--- src/rtl/if_id_stage_ctrl_pkg.sv ---
// Shared constants and types for the IF/ID register and ID hazard control.
// Opcode/funct values, FSM state encoding and the default NOP word.
package if_id_stage_ctrl_pkg;

  localparam logic [5:0] OP_RTYPE = 6'b000000;
  localparam logic [5:0] OP_J     = 6'b000010;
  localparam logic [5:0] OP_JAL   = 6'b000011;
  localparam logic [5:0] OP_BEQ   = 6'b000100;
  localparam logic [5:0] OP_BNE   = 6'b000101;
  localparam logic [5:0] OP_LW    = 6'b100011;
  localparam logic [5:0] OP_SW    = 6'b101011;
  localparam logic [5:0] FUNCT_JR = 6'b001000;

  localparam logic [31:0] NOP_WORD   = 32'h0000_0000;
  localparam logic [31:0] END_MARKER = 32'hFFFF_FFFF;

  typedef enum logic [1:0] {
    RUN,
    BR_WAIT,
    DRAIN,
    HALT
  } state_t;

endpackage

--- src/rtl/if_id_stage_ctrl_if.sv ---
// Fetch-side inputs and ID-side outputs of the IF/ID stage.
// master drives fetch/EX/MEM info, slave is the IF/ID stage.
interface if_id_stage_ctrl_if #(
  parameter int WIDTH = 32
);
  logic [WIDTH-1:0] PC_add4_in;
  logic [WIDTH-1:0] inst_in;
  logic             fin_sign;
  logic             Flush;
  logic             EX_MemRead;
  logic             EX_RegWrite;
  logic [4:0]       EX_dst;
  logic             MEM_MemRead;
  logic [4:0]       MEM_dst;
  logic [WIDTH-1:0] PC_add4_out;
  logic [WIDTH-1:0] inst_out;
  logic             valid_out;
  logic             Stall;
  logic             waiting;
  logic             bubble;
  logic             halt;

  modport master (
    output PC_add4_in, inst_in, fin_sign, Flush,
    output EX_MemRead, EX_RegWrite, EX_dst,
    output MEM_MemRead, MEM_dst,
    input  PC_add4_out, inst_out, valid_out,
    input  Stall, waiting, bubble, halt
  );

  modport slave (
    input  PC_add4_in, inst_in, fin_sign, Flush,
    input  EX_MemRead, EX_RegWrite, EX_dst,
    input  MEM_MemRead, MEM_dst,
    output PC_add4_out, inst_out, valid_out,
    output Stall, waiting, bubble, halt
  );
endinterface

--- src/rtl/if_id_stage_ctrl_hazard_detect.sv ---
// Combinational ID-stage hazard detection on the latched instruction.
// Flags load-use, branch/jr operand hazards, and the two-cycle case.
module if_id_stage_ctrl_hazard_detect
  import if_id_stage_ctrl_pkg::*;
(
  input  logic [31:0] inst,
  input  logic        valid,
  input  logic        ex_memread,
  input  logic        ex_regwrite,
  input  logic [4:0]  ex_dst,
  input  logic        mem_memread,
  input  logic [4:0]  mem_dst,
  output logic        ld_use,
  output logic        br_hit,
  output logic        br_two
);

  logic [5:0] op;
  logic [5:0] funct;
  logic [4:0] rs;
  logic [4:0] rt;
  logic       uses_rs;
  logic       uses_rt;
  logic       ctl;
  logic       ex_match;
  logic       mem_match;

  assign op    = inst[31:26];
  assign rs    = inst[25:21];
  assign rt    = inst[20:16];
  assign funct = inst[5:0];

  // Operand usage, control-flow class and source matches ($0 never matches).
  always_comb begin
    uses_rs = !((op == OP_J) || (op == OP_JAL));
    uses_rt = (op == OP_RTYPE) || (op == OP_BEQ) ||
              (op == OP_BNE) || (op == OP_SW);
    ctl = valid && ((op == OP_BEQ) || (op == OP_BNE) ||
          ((op == OP_RTYPE) && (funct == FUNCT_JR)));
    ex_match = (ex_dst != 5'd0) &&
               ((uses_rs && (ex_dst == rs)) ||
                (uses_rt && (ex_dst == rt)));
    mem_match = (mem_dst != 5'd0) &&
                ((uses_rs && (mem_dst == rs)) ||
                 (uses_rt && (mem_dst == rt)));
    ld_use = valid && ex_memread && ex_match;
    br_two = ctl && ex_memread && ex_match;
    br_hit = ctl && ((ex_match && (ex_regwrite || ex_memread)) ||
                     (mem_match && mem_memread));
  end

endmodule

--- src/rtl/if_id_stage_ctrl.sv ---
// IF/ID pipeline register with stall/flush/drain control.
// Hazard FSM drives Stall, waiting and bubble in the hazard cycle.
module if_id_stage_ctrl
  import if_id_stage_ctrl_pkg::*;
#(
  parameter int               WIDTH        = 32,
  parameter int               DRAIN_CYCLES = 4,
  parameter logic [WIDTH-1:0] NOP_WORD     = if_id_stage_ctrl_pkg::NOP_WORD
) (
  input logic                CLOCK,
  input logic                RESET,
  if_id_stage_ctrl_if.slave  bus
);

  localparam int DW = (DRAIN_CYCLES > 2) ? $clog2(DRAIN_CYCLES) : 1;

  state_t           state_q, state_d;
  logic [1:0]       cnt_q, cnt_d;
  logic [DW-1:0]    dcnt_q, dcnt_d;
  logic [WIDTH-1:0] pc_q, pc_d;
  logic [WIDTH-1:0] inst_q, inst_d;
  logic             valid_q, valid_d;
  logic             stall, waiting, bubble;
  logic             ld_use, br_hit, br_two;

  if_id_stage_ctrl_hazard_detect u_hazard (
    .inst        (inst_q[31:0]),
    .valid       (valid_q),
    .ex_memread  (bus.EX_MemRead),
    .ex_regwrite (bus.EX_RegWrite),
    .ex_dst      (bus.EX_dst),
    .mem_memread (bus.MEM_MemRead),
    .mem_dst     (bus.MEM_dst),
    .ld_use      (ld_use),
    .br_hit      (br_hit),
    .br_two      (br_two)
  );

  // Hazard/drain FSM: next state and same-cycle stall controls.
  always_comb begin
    state_d = state_q;
    cnt_d   = cnt_q;
    dcnt_d  = dcnt_q;
    stall   = 1'b0;
    waiting = 1'b0;
    bubble  = 1'b0;
    unique case (state_q)
      RUN: begin
        if (br_hit) begin
          stall   = 1'b1;
          waiting = 1'b1;
          bubble  = 1'b1;
          if (br_two) begin
            state_d = BR_WAIT;
            cnt_d   = 2'd1;
          end
        end else if (ld_use) begin
          stall  = 1'b1;
          bubble = 1'b1;
        end else if (bus.fin_sign) begin
          state_d = DRAIN;
          dcnt_d  = DW'(DRAIN_CYCLES - 1);
        end
      end
      BR_WAIT: begin
        stall   = 1'b1;
        waiting = 1'b1;
        bubble  = 1'b1;
        if (cnt_q <= 2'd1) begin
          state_d = RUN;
          cnt_d   = 2'd0;
        end else begin
          cnt_d = cnt_q - 2'd1;
        end
      end
      DRAIN: begin
        stall = 1'b1;
        if (dcnt_q == '0) state_d = HALT;
        else dcnt_d = dcnt_q - 1'b1;
      end
      HALT: begin
        stall = 1'b1;
      end
      default: begin
        state_d = RUN;
      end
    endcase
  end

  // Register next value: drain NOP > hold on stall > flush > load.
  always_comb begin
    pc_d    = pc_q;
    inst_d  = inst_q;
    valid_d = valid_q;
    if (state_q == DRAIN) begin
      pc_d    = '0;
      inst_d  = NOP_WORD;
      valid_d = 1'b0;
    end else if (stall) begin
      pc_d    = pc_q;
    end else if (bus.Flush) begin
      pc_d    = '0;
      inst_d  = NOP_WORD;
      valid_d = 1'b0;
    end else if (bus.inst_in[31:0] == END_MARKER) begin
      pc_d    = bus.PC_add4_in;
      inst_d  = NOP_WORD;
      valid_d = 1'b0;
    end else begin
      pc_d    = bus.PC_add4_in;
      inst_d  = bus.inst_in;
      valid_d = 1'b1;
    end
  end

  // State and pipeline register update.
  always_ff @(posedge CLOCK) begin
    if (RESET) begin
      state_q <= RUN;
      cnt_q   <= '0;
      dcnt_q  <= '0;
      pc_q    <= '0;
      inst_q  <= '0;
      valid_q <= 1'b0;
    end else begin
      state_q <= state_d;
      cnt_q   <= cnt_d;
      dcnt_q  <= dcnt_d;
      pc_q    <= pc_d;
      inst_q  <= inst_d;
      valid_q <= valid_d;
    end
  end

  assign bus.PC_add4_out = pc_q;
  assign bus.inst_out    = inst_q;
  assign bus.valid_out   = valid_q;
  assign bus.Stall       = stall && !RESET;
  assign bus.waiting     = waiting && !RESET;
  assign bus.bubble      = bubble && !RESET;
  assign bus.halt        = (state_q == HALT);

endmodule

--- src/flat_wrapper.sv ---
// flat-port wrapper written by rule: the top's interface ports become plain ports
module if_id_stage_ctrl_flat import if_id_stage_ctrl_pkg::*;
#(
  parameter int               WIDTH        = 32,
  parameter int               DRAIN_CYCLES = 4,
  parameter logic [WIDTH-1:0] NOP_WORD     = if_id_stage_ctrl_pkg::NOP_WORD
)
  (CLOCK, RESET, bus_PC_add4_in, bus_inst_in, bus_fin_sign, bus_Flush, bus_EX_MemRead, bus_EX_RegWrite, bus_EX_dst, bus_MEM_MemRead, bus_MEM_dst, bus_PC_add4_out, bus_inst_out, bus_valid_out, bus_Stall, bus_waiting, bus_bubble, bus_halt);
  if_id_stage_ctrl_if #(.WIDTH(WIDTH)) bus_i ();
  input logic CLOCK;
  input logic RESET;
  input wire logic [$bits(bus_i.PC_add4_in)-1:0] bus_PC_add4_in;
  input wire logic [$bits(bus_i.inst_in)-1:0] bus_inst_in;
  input wire logic [$bits(bus_i.fin_sign)-1:0] bus_fin_sign;
  input wire logic [$bits(bus_i.Flush)-1:0] bus_Flush;
  input wire logic [$bits(bus_i.EX_MemRead)-1:0] bus_EX_MemRead;
  input wire logic [$bits(bus_i.EX_RegWrite)-1:0] bus_EX_RegWrite;
  input wire logic [$bits(bus_i.EX_dst)-1:0] bus_EX_dst;
  input wire logic [$bits(bus_i.MEM_MemRead)-1:0] bus_MEM_MemRead;
  input wire logic [$bits(bus_i.MEM_dst)-1:0] bus_MEM_dst;
  output wire logic [$bits(bus_i.PC_add4_out)-1:0] bus_PC_add4_out;
  output wire logic [$bits(bus_i.inst_out)-1:0] bus_inst_out;
  output wire logic [$bits(bus_i.valid_out)-1:0] bus_valid_out;
  output wire logic [$bits(bus_i.Stall)-1:0] bus_Stall;
  output wire logic [$bits(bus_i.waiting)-1:0] bus_waiting;
  output wire logic [$bits(bus_i.bubble)-1:0] bus_bubble;
  output wire logic [$bits(bus_i.halt)-1:0] bus_halt;
  assign bus_i.PC_add4_in = bus_PC_add4_in;
  assign bus_i.inst_in = bus_inst_in;
  assign bus_i.fin_sign = bus_fin_sign;
  assign bus_i.Flush = bus_Flush;
  assign bus_i.EX_MemRead = bus_EX_MemRead;
  assign bus_i.EX_RegWrite = bus_EX_RegWrite;
  assign bus_i.EX_dst = bus_EX_dst;
  assign bus_i.MEM_MemRead = bus_MEM_MemRead;
  assign bus_i.MEM_dst = bus_MEM_dst;
  assign bus_PC_add4_out = bus_i.PC_add4_out;
  assign bus_inst_out = bus_i.inst_out;
  assign bus_valid_out = bus_i.valid_out;
  assign bus_Stall = bus_i.Stall;
  assign bus_waiting = bus_i.waiting;
  assign bus_bubble = bus_i.bubble;
  assign bus_halt = bus_i.halt;
  if_id_stage_ctrl #(.WIDTH(WIDTH), .DRAIN_CYCLES(DRAIN_CYCLES), .NOP_WORD(NOP_WORD)) u_core (.CLOCK(CLOCK), .RESET(RESET), .bus(bus_i));
endmodule
--- config.mk ---
export PLATFORM = asap7
export DESIGN_NAME = if_id_stage_ctrl_flat
export DESIGN_NICKNAME = d
export VERILOG_FILES = /design/src/rtl/if_id_stage_ctrl_pkg.sv /design/src/rtl/if_id_stage_ctrl_if.sv /design/src/rtl/if_id_stage_ctrl_hazard_detect.sv /design/src/rtl/if_id_stage_ctrl.sv /design/src/flat_wrapper.sv
export SDC_FILE = /design/constraint.sdc
export NUM_CORES = 1
export LEC_CHECK = 0
export BUFFER_PORTS_ARGS = -buffer_cell BUFx2_ASAP7_75t_R
export CORE_AREA = 2.5 2.5 16 16.2
export CORNER = TC
export CTS_CLUSTER_DIAMETER = 15
export DETAILED_ROUTE_END_ITERATION = 8
export DIE_AREA = 0 0 18.5 18.7
export GPL_TIMING_DRIVEN = 1
export PLACE_DENSITY_LB_ADDON = 0.08
export SETUP_SLACK_MARGIN = 5.0
export SYNTH_ARGS = -nofsm -noshare
export SYNTH_HDL_FRONTEND = slang
export SYNTH_SLANG_ARGS = --single-unit
--- constraint.sdc ---
# times in ps, capacitances in fF
create_clock -name CLOCK -period 563 [get_ports CLOCK]
set_input_delay 168.9 -clock CLOCK [delete_from_list [all_inputs] [get_ports CLOCK]]
set_output_delay 168.9 -clock CLOCK [all_outputs]
set_load 0.5 [all_outputs]
## After elaboration in Yosys (flattened, before gate mapping)

Index checks and enable logic that the tools add are counted.

- Output and inout port bits: 69
- Bits of input ports: 81
- Word-level logic and storage cells: 103
- Register bits: 71

- Equal/unequal tests: 25
- Add/subtract/negate cells: 2
- Reductions and logical operators: 43
- Mux-type cells: 26
- Magnitude comparators: 1

Operator list:

| operator | number |
|---|---|
| 32-bit two-way mux | 3 |
| 32-bit == test (second input constant) | 1 |
| 2-bit two-way mux | 12 |
| 5-bit == test | 4 |
| 1-bit logical AND | 18 |
| 6-bit by 2-bit == test with 1-bit output (second input constant) | 2 |
| 6-bit by 3-bit == test with 1-bit output (second input constant) | 2 |
| 1-bit logical OR | 10 |
| 5-bit nonzero test | 2 |
| 2-bit by 1-bit != test with 1-bit output (second input constant) | 4 |
| 2-bit != test (second input constant) | 4 |
| 2-bit case mux with 2 select lines | 2 |
| 6-bit by 4-bit == test with 1-bit output (second input constant) | 1 |
| 6-bit == test (second input constant) | 1 |
| 6-bit zero test | 1 |
| 3-bit != test (second input constant) | 2 |
| 1-bit case mux with 2 select lines | 3 |
| 2-bit case mux with 3 select lines | 1 |
| 6-bit AND reduction | 1 |
| 1-bit two-way mux | 5 |
| 5-bit AND reduction | 1 |
| 2-bit == test (second input constant) | 2 |
| 2-bit zero test | 2 |
| 2-bit nonzero test | 2 |
| 9 further kinds | 11 |

## Longest topological paths before layout

Gate-level depths: netlist (run 1).

- Depth after elaboration: 13
- Depth in mapped cells: 9
- Gate-level depth less buffers: 7

## Modules after synthesis

A second synthesis (run 1) with hierarchy kept.

- Cell total of the unflattened synthesis: 396
- Area, all modules: 50.884 um^2

Modules (own cells, without submodules):

| module | cells an instance | seq. area each (um^2) | instances | area each (um^2) |
|---|---|---|---|---|
| if_id_stage_ctrl | 348 | 20.704 | 1 | 44.775 |
| if_id_stage_ctrl_hazard_detect | 48 | 0.000 | 1 | 6.109 |

## Worst setup path after synthesis (run 1)

OpenSTA, ideal clock, no wires.

- Path type: in2out
- Start point: input bus_MEM_dst[2]
- End point: output bus_bubble
- Cell stages on the path: 8
- Data arrival time: 388.6 ps
- Setup slack: 5.5 ps
- Buffers on the path: 2
- Required time: 394.1 ps
- Cells stage by stage: XOR2x2 -> AND3x1 -> AND5x1 -> AO21x1 -> OA21x2 -> BUFx3 -> BUFx3 -> OA211x2

- Longest elaborated chain between the ends: 10
- Elaborated cells on any way between the ends: 13
- Those cells by class: 2 x eq/ne; 2 x mux; 9 x reduce/logical

Ends and longest elaborated chain:

| item | RTL line | RTL |
|---|---|---|
| from (decl) | flat_wrapper.sv:20 | `input wire logic [$bits(bus_i.MEM_dst)-1:0] bus_MEM_dst;` |
| 5-bit == test, on equally long branches | if_id_stage_ctrl_hazard_detect.sv:44, if_id_stage_ctrl_hazard_detect.sv:45 |  |
| 1-bit logical AND, on equally long branches | if_id_stage_ctrl_hazard_detect.sv:44, if_id_stage_ctrl_hazard_detect.sv:45 |  |
| 1-bit logical OR | if_id_stage_ctrl_hazard_detect.sv:44 | `((uses_rs && (mem_dst == rs)) \|\|` |
| 1-bit logical AND * | if_id_stage_ctrl_hazard_detect.sv:43 | `mem_match = (mem_dst != 5'd0) &&` |
| 1-bit logical AND * | if_id_stage_ctrl_hazard_detect.sv:49 | `(mem_match && mem_memread));` |
| 1-bit logical OR * | if_id_stage_ctrl_hazard_detect.sv:48 | `br_hit = ctl && ((ex_match && (ex_regwrite \|\| ex_memread)) \|\|` |
| 1-bit logical AND * | if_id_stage_ctrl_hazard_detect.sv:48 |  |
| 1-bit two-way mux * | if_id_stage_ctrl.sv:49 | `if (br_hit) begin` |
| 1-bit case mux with 2 select lines * | if_id_stage_ctrl.sv:47 | `unique case (state_q)` |
| 1-bit logical AND * | if_id_stage_ctrl.sv:140 | `assign bus.bubble = bubble && !RESET;` |
| to (decl) | flat_wrapper.sv:26 | `output wire logic [$bits(bus_i.bubble)-1:0] bus_bubble;` |

Every way passes the cells marked *; elsewhere a longest branch is shown, timed or not.

## Worst setup path after layout (run 1)

- Start point: input bus_EX_dst[0]
- End point: output bus_bubble

- Longest elaborated chain between the ends: 10
- Elaborated cells on any way between the ends: 15
- Those cells by class: 2 x eq/ne; 3 x mux; 10 x reduce/logical

Ends and longest elaborated chain:

| item | RTL line | RTL |
|---|---|---|
| from (decl) | flat_wrapper.sv:18 | `input wire logic [$bits(bus_i.EX_dst)-1:0] bus_EX_dst;` |
| 5-bit == test, on equally long branches | if_id_stage_ctrl_hazard_detect.sv:41, if_id_stage_ctrl_hazard_detect.sv:42 |  |
| 1-bit logical AND, on equally long branches | if_id_stage_ctrl_hazard_detect.sv:41, if_id_stage_ctrl_hazard_detect.sv:42 |  |
| 1-bit logical OR | if_id_stage_ctrl_hazard_detect.sv:41 | `((uses_rs && (ex_dst == rs)) \|\|` |
| 1-bit logical AND * | if_id_stage_ctrl_hazard_detect.sv:40 | `ex_match = (ex_dst != 5'd0) &&` |
| 1-bit logical AND | if_id_stage_ctrl_hazard_detect.sv:48 |  |
| 1-bit logical OR | if_id_stage_ctrl_hazard_detect.sv:48 |  |
| 1-bit logical AND | if_id_stage_ctrl_hazard_detect.sv:48 |  |
| 1-bit two-way mux * | if_id_stage_ctrl.sv:49 |  |
| 1-bit case mux with 2 select lines * | if_id_stage_ctrl.sv:47 |  |
| 1-bit logical AND * | if_id_stage_ctrl.sv:140 |  |

Marked as above.

==> flow_metrics.tcl, run 1 <==
set metrics [dict create \
    numPortBuffers 149 \
    worstPathCellList "BUFx2 -> XNOR2x1 -> OR3x1 -> OR4x1 -> AO21x2 -> NAND2x1 -> OA211x2 -> BUFx2" \
    min-delay-start "u_core.cnt_q[1]" \
    hold_viol_final 0 \
    nets 652 \
    via_per_inst 6.40 \
    crit_type "input pin to output pin" \
    start_util_pct 29.4 \
    routedWlPerCell_um 2.46 \
    drc 0 \
    setup_ws_ps 12.8 \
    path_clk_slew_ps 24 \
    slowest_stage "OR4x1" \
    worst-path-max-fanout 3 \
    multi_input_area_um2 25.4 \
    r2r_start "u_core.bus.inst_out[29]" \
    hold_path.class "flip-flop to flip-flop" \
    drtIter0Drc 55 \
    finalCritPeriodShare_pct 97.7 \
    diodes 0 \
    final.setup.tns_ps 0 \
    grt_pass1_vias 4272 \
    track_usage_pct 5.79 \
    seq_area_um2 20.7 \
    fillers 967 \
    clkLatencyLatePin_ps 64 \
    hold-worst-slack_ps 55.3 \
    slew_violations 0 \
    seq_area_frac_synth_pct 38.8 \
    rsz0062_at_grt "no" \
    worst_pin_slew_ps 224 \
    leakagePower_uw 0.0587 \
    syn-cell-area_um2 53.3 \
    cp-start-kind "input pin" \
    avgSynthCellArea_um2 0.123 \
    period_needed_ps 550 \
    areaGrowthSynthToFinish_pct 26.7 \
    synth_fp_nets 514 \
    die_w_um 18.5 \
    worst-path-buf-inv 2 \
    num_rows 50 \
    power_density_nw_per_um2 6540 \
    total_power_uw 442 \
    critPathRequiredTime_ps 394 \
    status "finished clean" \
    ys_ff_latch 71 \
    cts.sinks 71 \
    m3_usage_pct 10.2 \
    core_area_um2 182 \
    crit_path_end_kind "output pin" \
    die_h_um 18.7 \
    cap_violations 0 \
    grt_busiest_layer "M2" \
    yosys_warnings 1 \
    finalSetupViolations 0 \
    dieArea_um2 346 \
    timing.fmax_mhz 1820 \
    grt-ovfl-total 0 \
    gp_congestion 0.537 \
    grt_start_max_net_pins 38 \
    detail-route-antenna-nets 0 \
    post_route_cells_drive_above_1_share_pct 39.1 \
    critPathTopFamily "simple AND/OR/NAND/NOR gates" \
    cts_buffers 9 \
    cts-root-buf "BUFx4" \
    drt-pass1-iter-count 3 \
    synth_cell_types 35 \
    pre_cts_ws_ps 2.52 \
    fin_skew_ps 4.44 \
    slew_headroom_pct 30.0 \
    cts_hold_buffers 0 \
    vias 4328 \
    ctsLongestPathBuffers 2 \
    io-pin-count 150 \
    path_common_cell "BUFx2" \
    dpl.hpwl_um 1280 \
    cts_tree "built" \
    grt_pass1_wl_um 2480 \
    critPathArrivalTime_ps 381 \
    startpoint "bus_EX_dst[0]" \
    netlist_instances 433 \
    routed_wl_um 1660 \
    grt_use_m2_pct 10.9 \
    irDropWorstVdd_mv 1.56 \
    max_stage_delay_ps 42 \
    htreeDepth 3 \
    m4_usage_pct 5.00 \
]
final cells by class:
class                           count  area share, %
Multi-Input combinational cell    227           37.5
Sequential cell                    71           30.6
Timing Repair Buffer              158           17.4
Inverter                          104           6.79
Tap cell                          100           4.31
Clock buffer                       14           3.11
Clock inverter                      2          0.259
state kept, by name, summed over array words and instances, names as in the netlist:
| register | cells |
|---|---|
| u_core.bus.inst_out | 32 |
| u_core.state_q | 2 |
| u_core.cnt_q | 2 |
| u_core.bus.PC_add4_out | 32 |
| u_core.bus.valid_out | 1 |
| u_core.dcnt_q | 2 |
cell usage in the layout, fill, tap and decap left out, types with 2 or more instances in the layout:
| cell type | n |
|---|---|
| BUFx4f | 2 |
| NOR2x1 | 4 |
| AOI21x1 | 33 |
| XNOR2x1 | 7 |
| XOR2x2 | 10 |
| AO32x1 | 22 |
| INVx1 | 101 |
| AO21x1 | 37 |
| AND2x2 | 2 |
| OR4x1 | 37 |
| OR5x1 | 2 |
| AO21x2 | 2 |
| OAI21x1 | 3 |
| OA211x2 | 4 |
| BUFx3 | 10 |
| DFFHQNx1 | 71 |
| NAND2x1 | 5 |
| AND5x1 | 7 |
| AND3x1 | 5 |
| AND4x1 | 10 |
| AO32x2 | 10 |
| BUFx24 | 2 |
| BUFx4 | 9 |
| OA21x2 | 12 |
| NAND3x1 | 2 |
| BUFx2 | 148 |
| OR3x1 | 3 |
| INVx2 | 3 |
| XNOR2x2 | 3 |
stage by stage:
stage | cell area (um^2) | cells | utilization (%)
6_report | 67.6 | 676 | 37.2
4_1_cts | 67.5 | 675 | 37.2
5_1_grt | 67.6 | 676 | 37.2
3_5_place_dp | 65.1 | 658 | 35.9
3_3_place_gp | 65.1 | 658 | 35.9
2_1_floorplan | 53.3 | 433 | -
synthesized netlist by cell type:
cell | number | share of area [%]
AO32x2 | 10 | 2.5
NAND2x1 | 5 | 0.82
NOR2x1 | 4 | 0.66
OA21x2 | 12 | 2.3
AND4x1 | 10 | 1.9
AND2x2 | 2 | 0.33
OR3x1 | 3 | 0.49
INVx1 | 101 | 8.3
OR2x2 | 1 | 0.16
AO32x1 | 22 | 4.8
AO211x2 | 1 | 0.44
BUFx3 | 2 | 0.33
AO22x1 | 1 | 0.25
BUFx6f | 5 | 1.4
AO21x1 | 38 | 6.2
OA211x2 | 4 | 0.87
AND3x2 | 1 | 0.19
BUFx2 | 23 | 3.1
BUFx4f | 1 | 0.22
AO21x2 | 1 | 0.19
AND2x4 | 1 | 0.27
XOR2x2 | 10 | 3.0
AND3x1 | 5 | 0.82
OR5x1 | 2 | 0.44
INVx2 | 3 | 0.33
AOI21x1 | 33 | 7.2
XNOR2x1 | 7 | 2.3
NAND2x2 | 1 | 0.27
AOI211x1 | 1 | 0.33
NAND3x1 | 2 | 0.60
AND5x1 | 7 | 1.5
DFFHQNx1 | 71 | 39
XNOR2x2 | 3 | 0.90
OR4x1 | 37 | 7.1
OAI21x1 | 3 | 0.66
report_power, final:
group          switching [uW]  internal, uW  leakage (uW)
sequential               12.5           173        0.0157
clock                    56.5          73.9       0.00305
combinational            66.4          59.8        0.0400
layer usage:
layer / part of all wire [%] / wire length (um) / up-vias
M6: 0 / 0 / 0
M5: 6.2 / 103 / 0
M3: 42 / 697 / 242
M4: 16 / 266 / 76
M1: - / - / 1760
M2: 36 / 594 / 2250
M7: 0 / 0 / -
logic make-up after synthesis:
| group | synth area share [%] |
|---|---|
| AND/OR/NAND/NOR | 15.6 |
| XOR/XNOR | 6.20 |
| AO/OA/AOI/OAI | 25.7 |
| flip-flops | 38.8 |
| buffers and inverters | 13.7 |
worst paths after layout:
path,to,slack (ps),cells past startpoint
worst max-delay path,bus_bubble,13,8
worst min-delay path,u_core.cnt_q[1],55,1
worst max register to register,u_core.bus.inst_out[20],151,9
worst min register to register,u_core.cnt_q[1],55,1
timing repair:
item / CTS / global route
gates cloned: 0 / 0
pin swaps: 1 / 3
resized for setup: 0 / 2
setup buffers: 1 / 1
setup endpoints to repair: 1 / 2
Power figures use the tool's default switching activity.
==> inputs of run 2 (changes only) <==
Settings changed: CORE_AREA 2.5 2.5 16 16.2 to 1.2 1.2 14.7 14.9, DIE_AREA 0 0 18.5 18.7 to 0 0 15.9 16.1.
==> flow_metrics.tcl, run 2 (synthesis gave the netlist of run 1 again) <==
set metrics [dict create \
    status "finished clean" \
    clkLatencyLatePin_ps 64 \
    worstPathCellList "BUFx2 -> XNOR2x1 -> OR3x1 -> OR4x1 -> AO21x2 -> NAND2x1 -> OA211x2 -> BUFx2" \
    hold_viol_final 0 \
    worst_pin_slew_ps 214 \
    timing.fmax_mhz 1810 \
    nets 649 \
    hold_end "u_core.cnt_q[1]" \
    cts.sinks 71 \
    min-delay-start "u_core.cnt_q[1]" \
    placed_area_um2 65.0 \
    die_h_um 16.1 \
    die_w_um 15.9 \
    grt_start_max_net_pins 38 \
    cts_tree "built" \
    fin_skew_ps 3.81 \
    hold-worst-slack_ps 55.3 \
    final.setup.tns_ps 0 \
    diodes 0 \
    core_area_um2 182 \
    slew_headroom_pct 33.2 \
    power_density_nw_per_um2 6590 \
    final_common_cell "BUFx2" \
    post-cts-setup-buffers 0 \
    slowest_stage "OR4x1" \
    gp_congestion 0.517 \
    num_rows 50 \
    dieArea_um2 256 \
    hold_path.class "flip-flop to flip-flop" \
    worst-path-max-fanout 3 \
    r2r_start "u_core.bus.inst_out[29]" \
    setup_ws_ps 10.5 \
    grt-ovfl-total 0 \
    period_needed_ps 553 \
    crit_type "input pin to output pin" \
    start_util_pct 29.4 \
    cts-root-buf "BUFx4" \
    slew_violations 0 \
    critPathArrivalTime_ps 384 \
    rr_worst_depth 8 \
    irDropWorstVdd_mv 1.70 \
    numPortBuffers 149 \
    leakagePower_uw 0.0583 \
    drt-pass1-iter-count 4 \
    cts_resized 0 \
    cts_hold_buffers 0 \
    cap_violations 0 \
    crit_path_end_kind "output pin" \
    drtIter0Drc 81 \
    path_common_cell "BUFx2" \
    drc 0 \
    cts_buffers 9 \
    hold_depth 1 \
    detail-route-antenna-nets 0 \
    final_cell_mix "BUFx2 (147), INVx1 (101), DFFHQNx1 (71)" \
    ctsLongestPathBuffers 2 \
    rr_endpoint "u_core.bus.inst_out[14]" \
    htreeDepth 3 \
    grt_pass1_vias 4368 \
    routedWlPerCell_um 2.19 \
    path_clk_slew_ps 25 \
    dpl.hpwl_um 1080 \
    finalSetupViolations 0 \
    vias 4348 \
    critPathRequiredTime_ps 394 \
    ff2ff_setup_slack_ps 138 \
    rsz0062_at_grt "yes" \
    max_stage_delay_ps 43 \
    cp-start-kind "input pin" \
    finalCritPeriodShare_pct 98.1 \
    via_per_inst 6.46 \
    grt_pass1_wl_um 2260 \
    areaGrowthSynthToFinish_pct 26.2 \
    io-pin-count 150 \
    post_route_cells_drive_above_1_share_pct 38.7 \
    track_usage_pct 6.99 \
    routed_wl_um 1470 \
    stdcell_area_um2 67.3 \
    pre_cts_ws_ps 9.01 \
]
## run 2: cell type report
cell class	count	area, um^2
tap	100	2.92
timing repair buffer	155	11.4
fill	944	114
clock inverter	4	0.350
clock buffer	12	2.00
sequential	71	20.7
inverter	104	4.59
multi-input combinational	227	25.4
## run 2: how the worst max path moves through the flow
stage               slack, ps      startpoint         end
floorplan                   6  bus_MEM_dst[2]  bus_bubble
global placement           11   bus_EX_dst[4]  bus_bubble
detailed placement          9   bus_EX_dst[4]  bus_bubble
CTS                         9   bus_EX_dst[4]  bus_bubble
global route                5   bus_EX_dst[0]  bus_bubble
finish                     10   bus_EX_dst[0]  bus_bubble
## run 2: power breakdown
group	switching [uW]	internal (uW)
Clock	59.5	75.0
Sequential	12.6	173
Combinational	65.7	58.8
## run 2: metal layers
metal | vias up | global-route usage [%] | wire [um]
M4 | 70 | 4.07 | 164
M3 | 241 | 13.2 | 675
M6 | 0 | 0 | 0
M1 | 1756 | - | -
M5 | 0 | 2.89 | 73
M2 | 2281 | 14.3 | 560
M7 | - | 0 | 0
## run 2: critical path: cells and delay by family
kind | cells | cell delay (ps)
simple gates | 3 | 87
compound gates | 2 | 65
buf+inv | 2 | 40
xor+xnor | 1 | 22
## run 2: through the flow
step / utilization [%] / instances / power [uW]
2_1_floorplan: - / 433 / 287
3_3_place_gp: 35.8 / 657 / 318
6_report: 37.1 / 673 / 444
5_1_grt: 37.1 / 673 / 461
3_5_place_dp: 35.8 / 657 / 318
4_1_cts: 37.1 / 673 / 449
==> inputs of run 3 (changes only) <==
--- a/config.mk
+++ b/config.mk
@@ -8,3 +8,3 @@
 export BUFFER_PORTS_ARGS = -buffer_cell BUFx2_ASAP7_75t_R
-export CORE_AREA = 1.2 1.2 14.7 14.9
+export CORE_AREA = 1.2 1.2 10.8 20.4
 export CORNER = TC
@@ -12,3 +12,3 @@
 export DETAILED_ROUTE_END_ITERATION = 8
-export DIE_AREA = 0 0 15.9 16.1
+export DIE_AREA = 0 0 12 21.6
 export GPL_TIMING_DRIVEN = 1
==> constraint.sdc (replaced) <==
# times in ps, capacitances in fF
create_clock -name CLOCK -period 563 [get_ports CLOCK]
set_input_delay 28.15 -clock CLOCK [delete_from_list [all_inputs] [get_ports CLOCK]]
set_output_delay 28.15 -clock CLOCK [all_outputs]
set_load 0.5 [all_outputs]
==> flow_metrics.tcl, run 3 (synthesis gave the netlist of run 1 again) <==
set metrics [dict create \
    final_common_cell "BUFx2" \
    max_stage_delay_ps 69 \
    fin_util_pct 41.0 \
    cp_num_cells 8 \
    dieArea_um2 259 \
    clkLatencyLatePin_ps 65 \
    period_needed_ps 436 \
    cts.sinks 71 \
    num_rows 70 \
    gp_congestion 0.522 \
    via_per_inst 5.94 \
    cts_buffers 9 \
    status "finished clean" \
    seq_area_um2 20.7 \
    worst-path-max-fanout 39 \
    slowest_stage "DFFHQNx1" \
    grt-ovfl-total 0 \
    fillers 980 \
    hold_path.class "input pin to flip-flop" \
    worst_pin_slew_ps 158 \
    post-cts-setup-buffers 0 \
    dp.cells 696 \
    post_route_cells_drive_above_1_share_pct 46.2 \
    path_clk_slew_ps 24 \
    worst-path-buf-inv 2 \
    numPortBuffers 149 \
    detail-route-antenna-nets 0 \
    htreeDepth 3 \
    die_w_um 12 \
    total_power_uw 441 \
    drc 0 \
    core_area_um2 181 \
    grt_pass1_wl_um 2450 \
    routed_wl_um 1590 \
    dpl.hpwl_um 1200 \
    fin_skew_ps 4.89 \
    final.setup.tns_ps 0 \
    cap_violations 0 \
    hold_depth 3 \
    io-pin-count 150 \
    timing.fmax_mhz 2290 \
    cts-root-buf "BUFx4" \
    critPathRequiredTime_ps 535 \
    leakagePower_uw 0.0630 \
    cts_tree "built" \
    grt_pass1_vias 4833 \
    slew_headroom_pct 50.6 \
    worstPathCellList "OR3x1 -> OR4x1 -> AO21x1 -> AOI21x1 -> OA21x2 -> BUFx3 -> OA211x2 -> BUFx2" \
    rr_worst_depth 7 \
    track_usage_pct 7.43 \
    start_util_pct 29.5 \
    final_cell_mix "BUFx2 (230), INVx1 (101), DFFHQNx1 (71)" \
    fin_cells 793 \
    critPathArrivalTime_ps 408 \
    cp-start-kind "flip-flop" \
    vias 4713 \
    finalCritPeriodShare_pct 77.5 \
    diodes 0 \
    routedWlPerCell_um 2.00 \
    crit_type "flip-flop to output pin" \
    critPathTopFamily "compound AO/OA/AOI/OAI gates" \
    drt-pass1-iter-count 4 \
    crit_path_end_kind "output pin" \
    finalSetupViolations 0 \
    multi_input_area_um2 25.4 \
    ctsLongestPathBuffers 2 \
    grt_start_max_net_pins 40 \
    drtIter0Drc 66 \
    slew_violations 0 \
    hold_viol_final 0 \
    rsz0062_at_grt "no" \
    power_density_nw_per_um2 5960 \
    die_h_um 21.6 \
    areaGrowthSynthToFinish_pct 38.8 \
    nets 729 \
    irDropWorstVdd_mv 1.61 \
]
==> run 3: per-layer routing <==
layer  part of all wire [%]  global-route usage (%)  wire length (um)
M7                        0                       0                 0
M5                      4.1                    2.58                65
M3                       55                    17.6               874
M6                        0                       0                 0
M4                      7.6                    2.94               120
M2                       33                    12.6               525
==> run 3: cell type report <==
class | instances | share of cell area [%]
clock inverters | 3 | 0.295
repair buffers | 235 | 23.2
flip-flops and latches | 71 | 28.0
inverters | 104 | 6.20
well taps | 140 | 5.51
multi-input cells | 227 | 34.3
clock buffers | 13 | 2.54
==> run 3: repair_timing <==
| action | CTS | global route |
|---|---|---|
| hold buffers | 67 | 14 |
| hold endpoints to repair | 65 | 14 |
| gates resized for setup | 0 | 0 |
==> run 3: worst register-to-register path, stage delays in order, from the launching register on <==
cell,delay [ps]
DFFHQNx1,69
OR3x1,37
OR4x1,45
AO21x1,29
AO21x2,36
AND2x4,42
AND3x2,62
AO32x2,62
==> run 3: through the flow <==
| step | hold WS (ps) | instance area (um^2) | worst slack, ps |
|---|---|---|---|
| 2_1_floorplan | 24.6 | 53.3 | 234 |
| 3_3_place_gp | 50.0 | 66.0 | 181 |
| 3_5_place_dp | 50.2 | 66.0 | 178 |
| 4_1_cts | 0.0496 | 73.0 | 126 |
| 5_1_grt | 0.215 | 74.1 | 113 |
| 6_report | 4.02 | 74.1 | 127 |
==> run 3: where the power goes <==
group          total (uW)  leakage [uW]  internal (uW)  switching (uW)
combinational         134        0.0445           65.1            68.5
clock                 122       0.00277           66.4            55.9
sequential            185        0.0157            173            12.6
==> run 3: final timing paths <==
| path | start | endpoint | slack, ps |
|---|---|---|---|
| max | u_core.bus.inst_out[29] | bus_bubble | 127 |
| min | bus_inst_in[12] | u_core.bus.inst_out[12] | 4 |
| max reg2reg | u_core.bus.inst_out[29] | u_core.bus.inst_out[17] | 177 |
| min reg2reg | u_core.cnt_q[1] | u_core.cnt_q[1] | 55 |
